**src/rtl/pdes_pkg.sv**
```systemverilog
// -----------------------------------------------------------------------------
// pdes_pkg
//   Shared definitions for the PDES scheduling slice.
//   - Default widths and core count used by event_dispatcher.
//   - TIME_MAX: the "no event" timestamp fed to the GVT min-tree.
//   - Dispatcher FSM state encoding.
// -----------------------------------------------------------------------------
package pdes_pkg;

  localparam int NUM_CORE_DEF = 4;
  localparam int TIME_WID_DEF = 16;
  localparam int DATA_WID_DEF = 32;

  // Largest representable timestamp. Any real event compares below it,
  // so the GVT min-tree ignores this value.
  localparam logic [TIME_WID_DEF-1:0] TIME_MAX = '1;

  typedef enum logic [1:0] {
    IDLE = 2'd0,
    RUN  = 2'd1,
    WAIT = 2'd2,
    DONE = 2'd3
  } disp_state_e;

endpackage

```
**src/rtl/event_dispatcher_rr_arbiter.sv**
```systemverilog
// -----------------------------------------------------------------------------
// rr_arbiter
//   Round-robin arbiter with a registered priority pointer.
//   The search starts at the pointer and wraps. When advance_i is high and a
//   grant is produced, the pointer moves to the slot just after the winner, so
//   the winner becomes lowest priority next time.
// Ports
//   clk        clock
//   rst        synchronous active-high reset (pointer back to 0)
//   req_i      [N]  request vector
//   advance_i       commit the current grant and rotate the pointer
//   grant_o    [N]  one-hot grant (all zero when req_i is zero)
// -----------------------------------------------------------------------------
module rr_arbiter #(
  parameter int N = 4
) (
  input  logic         clk,
  input  logic         rst,
  input  logic [N-1:0] req_i,
  input  logic         advance_i,
  output logic [N-1:0] grant_o
);

  localparam int PW = (N > 1) ? $clog2(N) : 1;

  logic [PW-1:0] ptr_q;
  logic [PW-1:0] ptr_d;
  logic [PW-1:0] idx;
  logic [PW-1:0] gidx;
  logic          found;

  // N is a power of two, so adding in PW bits wraps modulo N for free.
  always_comb begin
    grant_o = '0;
    gidx    = '0;
    idx     = '0;
    found   = 1'b0;
    for (int i = 0; i < N; i++) begin
      idx = ptr_q + PW'(i);
      if (!found && req_i[idx]) begin
        found        = 1'b1;
        grant_o[idx] = 1'b1;
        gidx         = idx;
      end
    end
  end

  always_comb begin
    ptr_d = ptr_q;
    if (advance_i && found) begin
      ptr_d = gidx + PW'(1);
    end
  end

  always_ff @(posedge clk) begin
    if (rst) begin
      ptr_q <= '0;
    end else begin
      ptr_q <= ptr_d;
    end
  end

endmodule

```
**src/rtl/event_dispatcher.sv**
```systemverilog
// -----------------------------------------------------------------------------
// event_dispatcher
//   Central PDES scheduler. Pops the event-queue head and hands it to one idle
//   core, round-robin among requesting cores. Tracks per-core busy flags and
//   busy timestamps for the GVT min-tree, registers the returned GVT (never
//   letting it go backwards), throttles dispatch to a window above GVT and
//   detects end of simulation.
// Ports
//   clk, rst      clock, synchronous active-high reset
//   start         level; leaves IDLE
//   q_vld/q_time/q_data   event-queue head
//   q_deq         one-cycle pop strobe to the queue
//   core_req      per-core "idle, want work"
//   core_done     per-core one-cycle completion pulse
//   disp_vld      one-hot dispatch strobe
//   disp_time/disp_data   dispatched event, valid with disp_vld
//   core_times    busy timestamp per core, core k at [k*TIME_WID +: TIME_WID]
//   core_vld      per-core busy flags
//   next_event    head timestamp, or all-ones when the queue is empty
//   gvt           combinational GVT from the monitor
//   gvt_reg       registered monotonic GVT
//   sim_done      sticky end-of-simulation flag
// -----------------------------------------------------------------------------
module event_dispatcher
  import pdes_pkg::*;
#(
  parameter int                  NUM_CORE = NUM_CORE_DEF,
  parameter int                  TIME_WID = TIME_WID_DEF,
  parameter int                  DATA_WID = DATA_WID_DEF,
  parameter int                  WINDOW   = 64,
  parameter logic [TIME_WID-1:0] END_TIME = 16'hFFF0
) (
  input  logic                         clk,
  input  logic                         rst,
  input  logic                         start,
  input  logic                         q_vld,
  input  logic [TIME_WID-1:0]          q_time,
  input  logic [DATA_WID-1:0]          q_data,
  output logic                         q_deq,
  input  logic [NUM_CORE-1:0]          core_req,
  input  logic [NUM_CORE-1:0]          core_done,
  output logic [NUM_CORE-1:0]          disp_vld,
  output logic [TIME_WID-1:0]          disp_time,
  output logic [DATA_WID-1:0]          disp_data,
  output logic [TIME_WID*NUM_CORE-1:0] core_times,
  output logic [NUM_CORE-1:0]          core_vld,
  output logic [TIME_WID-1:0]          next_event,
  input  logic [TIME_WID-1:0]          gvt,
  output logic [TIME_WID-1:0]          gvt_reg,
  output logic                         sim_done
);

  localparam logic [TIME_WID:0] WIN_EXT = (TIME_WID+1)'(WINDOW);

  disp_state_e                  state_q, state_d;
  logic                         term_q, term_d;
  logic [TIME_WID-1:0]          gvt_reg_q, gvt_reg_d;
  logic [NUM_CORE-1:0]          core_vld_q, core_vld_d;
  logic [TIME_WID*NUM_CORE-1:0] core_times_q, core_times_d;
  logic [NUM_CORE-1:0]          disp_vld_q, disp_vld_d;
  logic                         q_deq_q, q_deq_d;
  logic [TIME_WID-1:0]          disp_time_q, disp_time_d;
  logic [DATA_WID-1:0]          disp_data_q, disp_data_d;

  logic [NUM_CORE-1:0]          cand;
  logic [NUM_CORE-1:0]          grant;
  logic [NUM_CORE-1:0]          dispatch;
  logic                         below_end;
  logic                         in_window;
  logic                         eligible;
  logic                         term_cond;
  logic                         active;

  // Busy cores are excluded up front, so a core whose done pulse arrives
  // this cycle can only be picked once its busy flag has actually cleared.
  assign cand      = core_req & ~core_vld_q;
  assign below_end = (q_time < END_TIME);
  // One extra bit keeps gvt_reg + WINDOW from wrapping near TIME_MAX.
  assign in_window = ({1'b0, q_time} < ({1'b0, gvt_reg_q} + WIN_EXT));
  assign eligible  = (state_q == RUN) && q_vld && below_end && in_window && (|cand);
  assign dispatch  = eligible ? grant : '0;

  assign term_cond = (!q_vld || !below_end) && (core_vld_q == '0);
  assign active    = (state_q == RUN) || (state_q == WAIT);

  rr_arbiter #(
    .N(NUM_CORE)
  ) u_arb (
    .clk       (clk),
    .rst       (rst),
    .req_i     (cand),
    .advance_i (eligible),
    .grant_o   (grant)
  );

  // Control FSM. term_q remembers that the idle condition held last cycle;
  // seeing it again now makes two consecutive cycles and ends the run.
  always_comb begin
    state_d = state_q;
    term_d  = 1'b0;
    unique case (state_q)
      IDLE: if (start) state_d = RUN;
      RUN:  if (eligible) state_d = WAIT;
      WAIT: state_d = RUN;
      DONE: state_d = DONE;
      default: state_d = IDLE;
    endcase
    if (active) begin
      term_d = term_cond;
      if (term_cond && term_q) begin
        state_d = DONE;
      end
    end
  end

  // Datapath next-state: dispatch registers, busy tracking, GVT register.
  always_comb begin
    disp_vld_d   = dispatch;
    q_deq_d      = eligible;
    disp_time_d  = eligible ? q_time : disp_time_q;
    disp_data_d  = eligible ? q_data : disp_data_q;
    // A done pulse on an idle core clears an already-clear bit: harmless.
    core_vld_d   = (core_vld_q & ~core_done) | dispatch;
    // Timestamps are left stale on completion; core_vld gates their use.
    core_times_d = core_times_q;
    for (int k = 0; k < NUM_CORE; k++) begin
      if (dispatch[k]) begin
        core_times_d[k*TIME_WID +: TIME_WID] = q_time;
      end
    end
    gvt_reg_d = gvt_reg_q;
    if ((state_q != DONE) && (gvt >= gvt_reg_q)) begin
      gvt_reg_d = gvt;
    end
  end

  always_ff @(posedge clk) begin
    if (rst) begin
      state_q      <= IDLE;
      term_q       <= 1'b0;
      gvt_reg_q    <= '0;
      core_vld_q   <= '0;
      core_times_q <= '0;
      disp_vld_q   <= '0;
      q_deq_q      <= 1'b0;
      disp_time_q  <= '0;
      disp_data_q  <= '0;
    end else begin
      state_q      <= state_d;
      term_q       <= term_d;
      gvt_reg_q    <= gvt_reg_d;
      core_vld_q   <= core_vld_d;
      core_times_q <= core_times_d;
      disp_vld_q   <= disp_vld_d;
      q_deq_q      <= q_deq_d;
      disp_time_q  <= disp_time_d;
      disp_data_q  <= disp_data_d;
    end
  end

  assign q_deq      = q_deq_q;
  assign disp_vld   = disp_vld_q;
  assign disp_time  = disp_time_q;
  assign disp_data  = disp_data_q;
  assign core_vld   = core_vld_q;
  assign core_times = core_times_q;
  assign gvt_reg    = gvt_reg_q;
  assign sim_done   = (state_q == DONE);
  assign next_event = q_vld ? q_time : '1;

endmodule

```
**config.mk**
```make
export PLATFORM = asap7
export DESIGN_NAME = event_dispatcher
export DESIGN_NICKNAME = d
export VERILOG_FILES = /design/src/rtl/pdes_pkg.sv /design/src/rtl/event_dispatcher_rr_arbiter.sv /design/src/rtl/event_dispatcher.sv
export SDC_FILE = /design/constraint.sdc
export NUM_CORES = 1
export LEC_CHECK = 0
export BUFFER_PORTS_ARGS = -buffer_cell BUFx3_ASAP7_75t_R
export CELL_PAD_IN_SITES_DETAIL_PLACEMENT = 2
export CELL_PAD_IN_SITES_GLOBAL_PLACEMENT = 2
export CORE_MARGIN = 2
export CORE_UTILIZATION = 35
export CORNER = BC
export CTS_CLUSTER_DIAMETER = 8
export DETAILED_ROUTE_END_ITERATION = 6
export PLACE_DENSITY = 0.82
export SYNTH_ARGS = -nofsm -noshare
export SYNTH_HDL_FRONTEND = slang
export SYNTH_HIERARCHICAL = 1
export SYNTH_MINIMUM_KEEP_SIZE = 0
export SYNTH_SLANG_ARGS = --single-unit
export TNS_END_PERCENT = 10
```
**constraint.sdc**
```tcl
# times in ps, capacitances in fF
create_clock -name clk -period 385 [get_ports clk]
set_input_delay 38.5 -clock clk [delete_from_list [all_inputs] [get_ports clk]]
set_output_delay 38.5 -clock clk [all_outputs]
set_load 10 [all_outputs]
```
# Word-level counts from Yosys, hierarchy flattened

Cells that the tools add are included.

Flip-flop bits (word level): 142
Word-level logic and storage cells: 103
Output and inout bits: 154
Input bits: 76

$lt $le $gt $ge: 11
Add/sub/neg operators: 5
Bitwise gates (word level): 9
Equal/unequal tests: 4
Reductions and logical operators: 26
Multiplexer cells: 35

Operators with widths:

| kind                                                 | count |
|---|---|
| two-way mux 4 bit                                    | 5 |
| adder 16 x 7 -> 17 bit (second input constant)       | 1 |
| < comparator 16 x 17 -> 1 bit                        | 1 |
| >= comparator 16 bit                                 | 1 |
| < comparator 16 bit (second input constant)          | 1 |
| two-way mux 16 bit                                   | 1 |
| two-way mux 2 bit                                    | 8 |
| OR 4 bit                                             | 4 |
| logical AND 1 bit                                    | 15 |
| < comparator 2 x 3 -> 1 bit (second input constant)  | 4 |
| two-way mux 1 bit                                    | 12 |
| bitwise AND 4 bit                                    | 2 |
| binary-select mux 1 bit (select 2 bit)               | 4 |
| demux 1 bit (select 2 bit)                           | 4 |
| >= comparator 2 x 1 -> 1 bit (second input constant) | 4 |
| NOT 4 bit                                            | 2 |
| case mux 2 bit (4 select lines)                      | 1 |
| logical NOT 1 bit                                    | 5 |
| adder 2 x 1 -> 2 bit (second input constant)         | 2 |
| adder 2 bit (second input constant)                  | 2 |
| == test 2 bit (second input constant)                | 2 |
| logical NOT 4 bit                                    | 1 |
| OR reduction 4 bit                                   | 1 |
| == test 2 x 1 -> 1 bit (second input constant)       | 1 |
| 5 further kinds                                      | 6 |

# Logic depth before layout (Yosys ltp)

Depth after elaboration: 16
Mapped depth: 13

# Cells and area by module

The synthesis kept the hierarchy.

Modules (own cells, without submodules):

| module           | times used | seq. area each (µm²) | cells each | area each (µm²) |
|---|---|---|---|---|
| event_dispatcher | 1          | 40.824               | 792        | 111.566 |
| rr_arbiter       | 1          | 0.583                | 50         | 5.249 |

# Worst setup path before layout

No wires, ideal clock.

Path type: reg-to-reg
From: reg gvt_reg_q[12] (netlist: gvt_reg[12])
To: reg u_arb.ptr_q[0]
Setup slack: 61.6 ps
Cell stages (with the launch flop): 13
Data arrival time: 313.0 ps
Path buffers: 2
Clock period less this slack: 323.4 ps
Cells stage by stage: DFFHQNx1 > BUFx4f > OR4x2 > OA31x2 > OR5x1 > OR5x1 > AO21x2 > AND2x2 > INVx3 > BUFx4f > AND5x1 > AO21x1 > AOI21x1

Cells in the longest elaborated chain, start to end: 5

Ends and longest elaborated chain:

| item                            | line                              | source |
|---|---|---|
| start, declared                 | event_dispatcher.sv:57            | `logic [TIME_WID-1:0] gvt_reg_q, gvt_reg_d;` |
| start signal, assigned          | event_dispatcher.sv:151           | `gvt_reg_q <= gvt_reg_d;` |
| adder 16 x 7 -> 17 bit          | event_dispatcher.sv:79            | `assign in_window = ({1'b0, q_time} < ({1'b0, gvt_reg_q} + WIN_EXT));` |
| < comparator 16 x 17 -> 1 bit   | event_dispatcher.sv:79            |  |
| logical AND 1 bit (2 in series) | event_dispatcher.sv:80            | `assign eligible = (state_q == RUN) && q_vld && below_end && in_window && (\|cand);` |
| net eligible                    | event_dispatcher.sv:70            | `logic eligible;` |
| logical AND 1 bit               | event_dispatcher_rr_arbiter.sv:50 | `if (advance_i && found) begin` |
| end signal, assigned            | event_dispatcher_rr_arbiter.sv:59 | `ptr_q <= ptr_d;` |
| end, declared                   | event_dispatcher_rr_arbiter.sv:26 | `logic [PW-1:0] ptr_q;` |

The timed path passes the listed nets, and every way through them passes these cells.
A chain may end at the register's enable or synchronous reset.

# Worst setup path in the final report

From: reg gvt_reg_q[13] (netlist: gvt_reg[13])
To: reg disp_time_q[11] (netlist: disp_time[11])

Cells in the longest elaborated chain, start to end: 4

Ends and longest elaborated chain:

| item                            | line                    | source |
|---|---|---|
| adder 16 x 7 -> 17 bit          | event_dispatcher.sv:79  |  |
| < comparator 16 x 17 -> 1 bit   | event_dispatcher.sv:79  |  |
| logical AND 1 bit (2 in series) | event_dispatcher.sv:80  |  |
| end signal, assigned            | event_dispatcher.sv:156 | `disp_time_q <= disp_time_d;` |
| end, declared                   | event_dispatcher.sv:62  | `logic [TIME_WID-1:0] disp_time_q, disp_time_d;` |

No other way between the ends.

==> key figures <==
Drt
  • Average wire length per cell after detail routing: 3.111 um
  • Routed Antenna Nets: 0
  • Per-cell via count in the routed design: 7.567
  • Amount of wire on M4 after detailed routing: 345 um
  • M3 routed WL: 1.760 mm
  • Number of design-rule violations left by the first detailed-router iteration: 187
  • Length of the first detailed-routing pass in iterations: 3
  • Total wirelength of the detailed-routed design: 3.684 mm
  • Total routed wire length on the M2 layer: 1.380 mm
  • Vias post-DR: 8959
  • DRC viols: 0

Worst setup path
  • Worst EP required: 445 ps
  • Setup crit start: gvt_reg[13]
  • Arrival @ worst endpoint: 478 ps
  • Worst flop-to-flop path endpoint: disp_time[11]
  • Worst Path Max Fanout: 112
  • Endpoint of the most critical setup path: disp_time[11]
  • Worst setup path category: flip-flop to flip-flop
  • Start of the worst register-to-register path: gvt_reg[13]
  • Worst r2r path cells: 8
  • Sort of element at the end of the critical path: flip-flop
  • Reg2reg setup slack: -33 ps
  • Critical path launch point type: flip-flop

Synthesis
  • Most instantiated library cell after synthesis: INVx1_ASAP7_75t_R
  • Sequential cell area fraction in the yosys report: 35.45%
  • Cell count after synthesis: 842
  • Average cell area after synthesis: 0.1387 sq um
  • Dominant register cell in the synthesized netlist: DFFHQNx1_ASAP7_75t_R
  • Post-synthesis instance area: 116.8 sq um
  • Count of cell types in the netlist: 40
  • Library cell occupying the most area in the post-synthesis netlist: DFFHQNx1_ASAP7_75t_R
  • Total of warnings raised by yosys: 33
  • Top cells by instance count after synthesis: INVx1_ASAP7_75t_R, DFFHQNx1_ASAP7_75t_R, OA211x2_ASAP7_75t_R, AO211x2_ASAP7_75t_R, BUFx2_ASAP7_75t_R
  • Number of nets in the synthesized netlist: 918
  • Async S/R FF share, synth: 0%
  • Number of synthesized register bits: 142
  • Fraction of synthesized cell area taken by the top area cell type: 35.45%
  • Leading post-synthesis cells by cell area: DFFHQNx1_ASAP7_75t_R, AO211x2_ASAP7_75t_R, OA211x2_ASAP7_75t_R

Placed design
  • Half-perimeter wire length of the detailed placement result: 2.607 mm
  • Final estimated routing congestion in global placement: 0.5492
  • Port Buffers: 229
  • Pre-CTS WS: 37.33 ps

Clock network
  • Number of buffers between clock root and the deepest sink: 2
  • Clock net sink count: 142
  • Source-to-sink clock delay at the later pin of the worst-skew pair: 63 ps
  • H-Tree Depth: 4
  • Root cell of the clock tree: BUFx4_ASAP7_75t_R
  • Clock slew at the register clock pins of the worst setup and hold paths: 14 ps
  • TritonCTS clock tree: built
  • CTS Buf Count: 17

STA
  • Relative slew slack: 7.127%
  • Transition time at the pin with the least slew margin: 297.2 ps
  • Final slew viol count: 0
  • Unrepaired setup endpoints after global routing: no
  • Minimum setup slack in the final design: -32.96 ps
  • Part of the cycle the worst path needs: 108.6%
  • Highest achievable clock rate: 2393 MHz
  • Post-Route Skew: 4.695 ps
  • Count of endpoints failing hold in the final timing report: 0
  • Final number of setup-violating endpoints: 53
  • Final critical-path required period: 418.0 ps
  • Final hold slack: 5.764 ps

Pwr
  • Leakage dissipation: 97.71 nW
  • IR drop worst, VDD: 4.242 mV
  • Power density of the placed cells: 14630 nW/um^2

Global route
  • Total congestion overflow: 0
  • Number of global-route vias before repair: 8572
  • First-pass GRT wire length: 5.366 mm
  • Total global routing track utilization: 8.740%
  • Pin count of the biggest net entering global routing: 124

Layout
  • Fraction of layout cells with a size suffix above 1: 58.86%
  • Register cell area after layout: 41.45 sq um
  • N_diodes: 0
  • Post-layout util: 43.62%
  • Area added between synthesis and finish: 22.93%
  • Largest register FFs: 64
  • Net count of the finished layout: 1113
  • Area of the multi-input gates: 60.19 sq um
  • Number of inserted filler cells in the final layout: 1939

Floorplan
  • Number of rows created at floorplan: 67
  • Vertical die dimension: 22.27 um
  • # IOs: 230
  • Initial core utilization: 35.48%
  • Die width: 22.27 um
  • Die Outline Area: 495.9 sq um
  • Core Region: 329.2 sq um

Outcome
  • Violated checks: setup timing
  • Run status: complete, but fails checks

Hold path
  • Min-Delay Path Class: input pin to flip-flop

Flow run
  • Total of max-cap violations: 0
-- metrics by stage --
step                TNS [ps]  total power, mW  cell area, sq um  instances
floorplan                  0            1.212             116.8        842
global placement           0            1.339             134.2       1127
detailed placement         0            1.344             134.2       1127
CTS                        0            2.108             143.4       1182
global route               0            2.152             143.6       1184
finish                -836.8            2.101             143.6       1184
-- worst min-delay path by stage --
stage | start | to | slack [ps] | cells past startpoint
after floorplan | rst | state_q[1] | 33 | 1
after global placement | rst | state_q[1] | 51 | 2
after detailed placement | rst | state_q[1] | 51 | 2
after CTS | core_done[2] | core_vld[2] | 3 | 4
after global routing | core_done[2] | core_vld[2] | 2 | 4
final | core_done[2] | core_vld[2] | 6 | 4
-- final cells by class --
type / instances / area share (%)
clock buffer: 28 / 4.762
clock inverter: 4 / 0.4366
inverter: 157 / 4.823
multi-input combinational: 454 / 41.91
sequential: 142 / 28.87
tap: 134 / 2.721
timing repair buffer: 265 / 16.48
-- power breakdown --
part	internal [mW]	switching, mW	total [mW]
clock network	0.519	0.248	0.767
logic	0.263	0.397	0.660
registers	0.641	0.0330	0.674
total	1.42	0.678	2.10
-- kinds of logic (layout without fill, tap and decap cells) --
logic type / Yosys count / count (layout) / synth area share [%]
xor+xnor: 15 / 15 / 2.059
simple gates: 100 / 100 / 8.175
compound gates: 333 / 333 / 40.61
flops: 142 / 142 / 35.45
fa+ha+maj: 6 / 6 / 0.6740
buf+inv: 246 / 454 / 13.03
-- critical path, stage by stage (launching register included) --
cell	delay, ps
DFFHQNx2_ASAP7_75t_R	52
OR4x2_ASAP7_75t_R	43
OA31x2_ASAP7_75t_R	20
OR5x1_ASAP7_75t_R	39
OR5x1_ASAP7_75t_R	37
AO21x2_ASAP7_75t_R	25
BUFx24_ASAP7_75t_R	26
AO21x1_ASAP7_75t_R	50
OA211x2_ASAP7_75t_R	27
-- repair_timing --
item | 4_1_cts | 5_1_grt
hold buffers | 23 | 0
setup endpoints to repair | 0 | 64
resized for setup | 0 | 3
endpoints found under the hold margin | 24 | 0
setup buffers | 0 | 2
-- placed cells by master (no fill, tap or decap), drive strengths merged --
cell type	instances
XOR2	12
AND3	11
CKINVDC	1
AND5	2
AO221	3
OR4	7
OA21	23
AO31	2
AO21	58
AO211	82
NAND2	8
AO222	1
AOI21	6
DFFHQN	142
OA22	5
OR3	11
NOR3	4
OA211	136
OR2	22
XNOR2	3
AND4	4
BUF	293
INV	160
AO22	9
AOI22	1
NOR2	9
OR5	4
OAI21	3
NAND3	2
MAJ	6
OA222	1
AND2	16
OA31	3
-- per-layer routing --
metal | GRT usage [%] | vias to the layer above | part of all wire [%]
M1 | - | 3338 | -
M2 | 17.33 | 5029 | 37
M3 | 17.72 | 430 | 48
M4 | 4.265 | 160 | 9.4
M5 | 3.256 | 2 | 5.3
M6 | 0 | 0 | 0
M7 | 0 | - | 0
(Power assumes the default switching activity.)
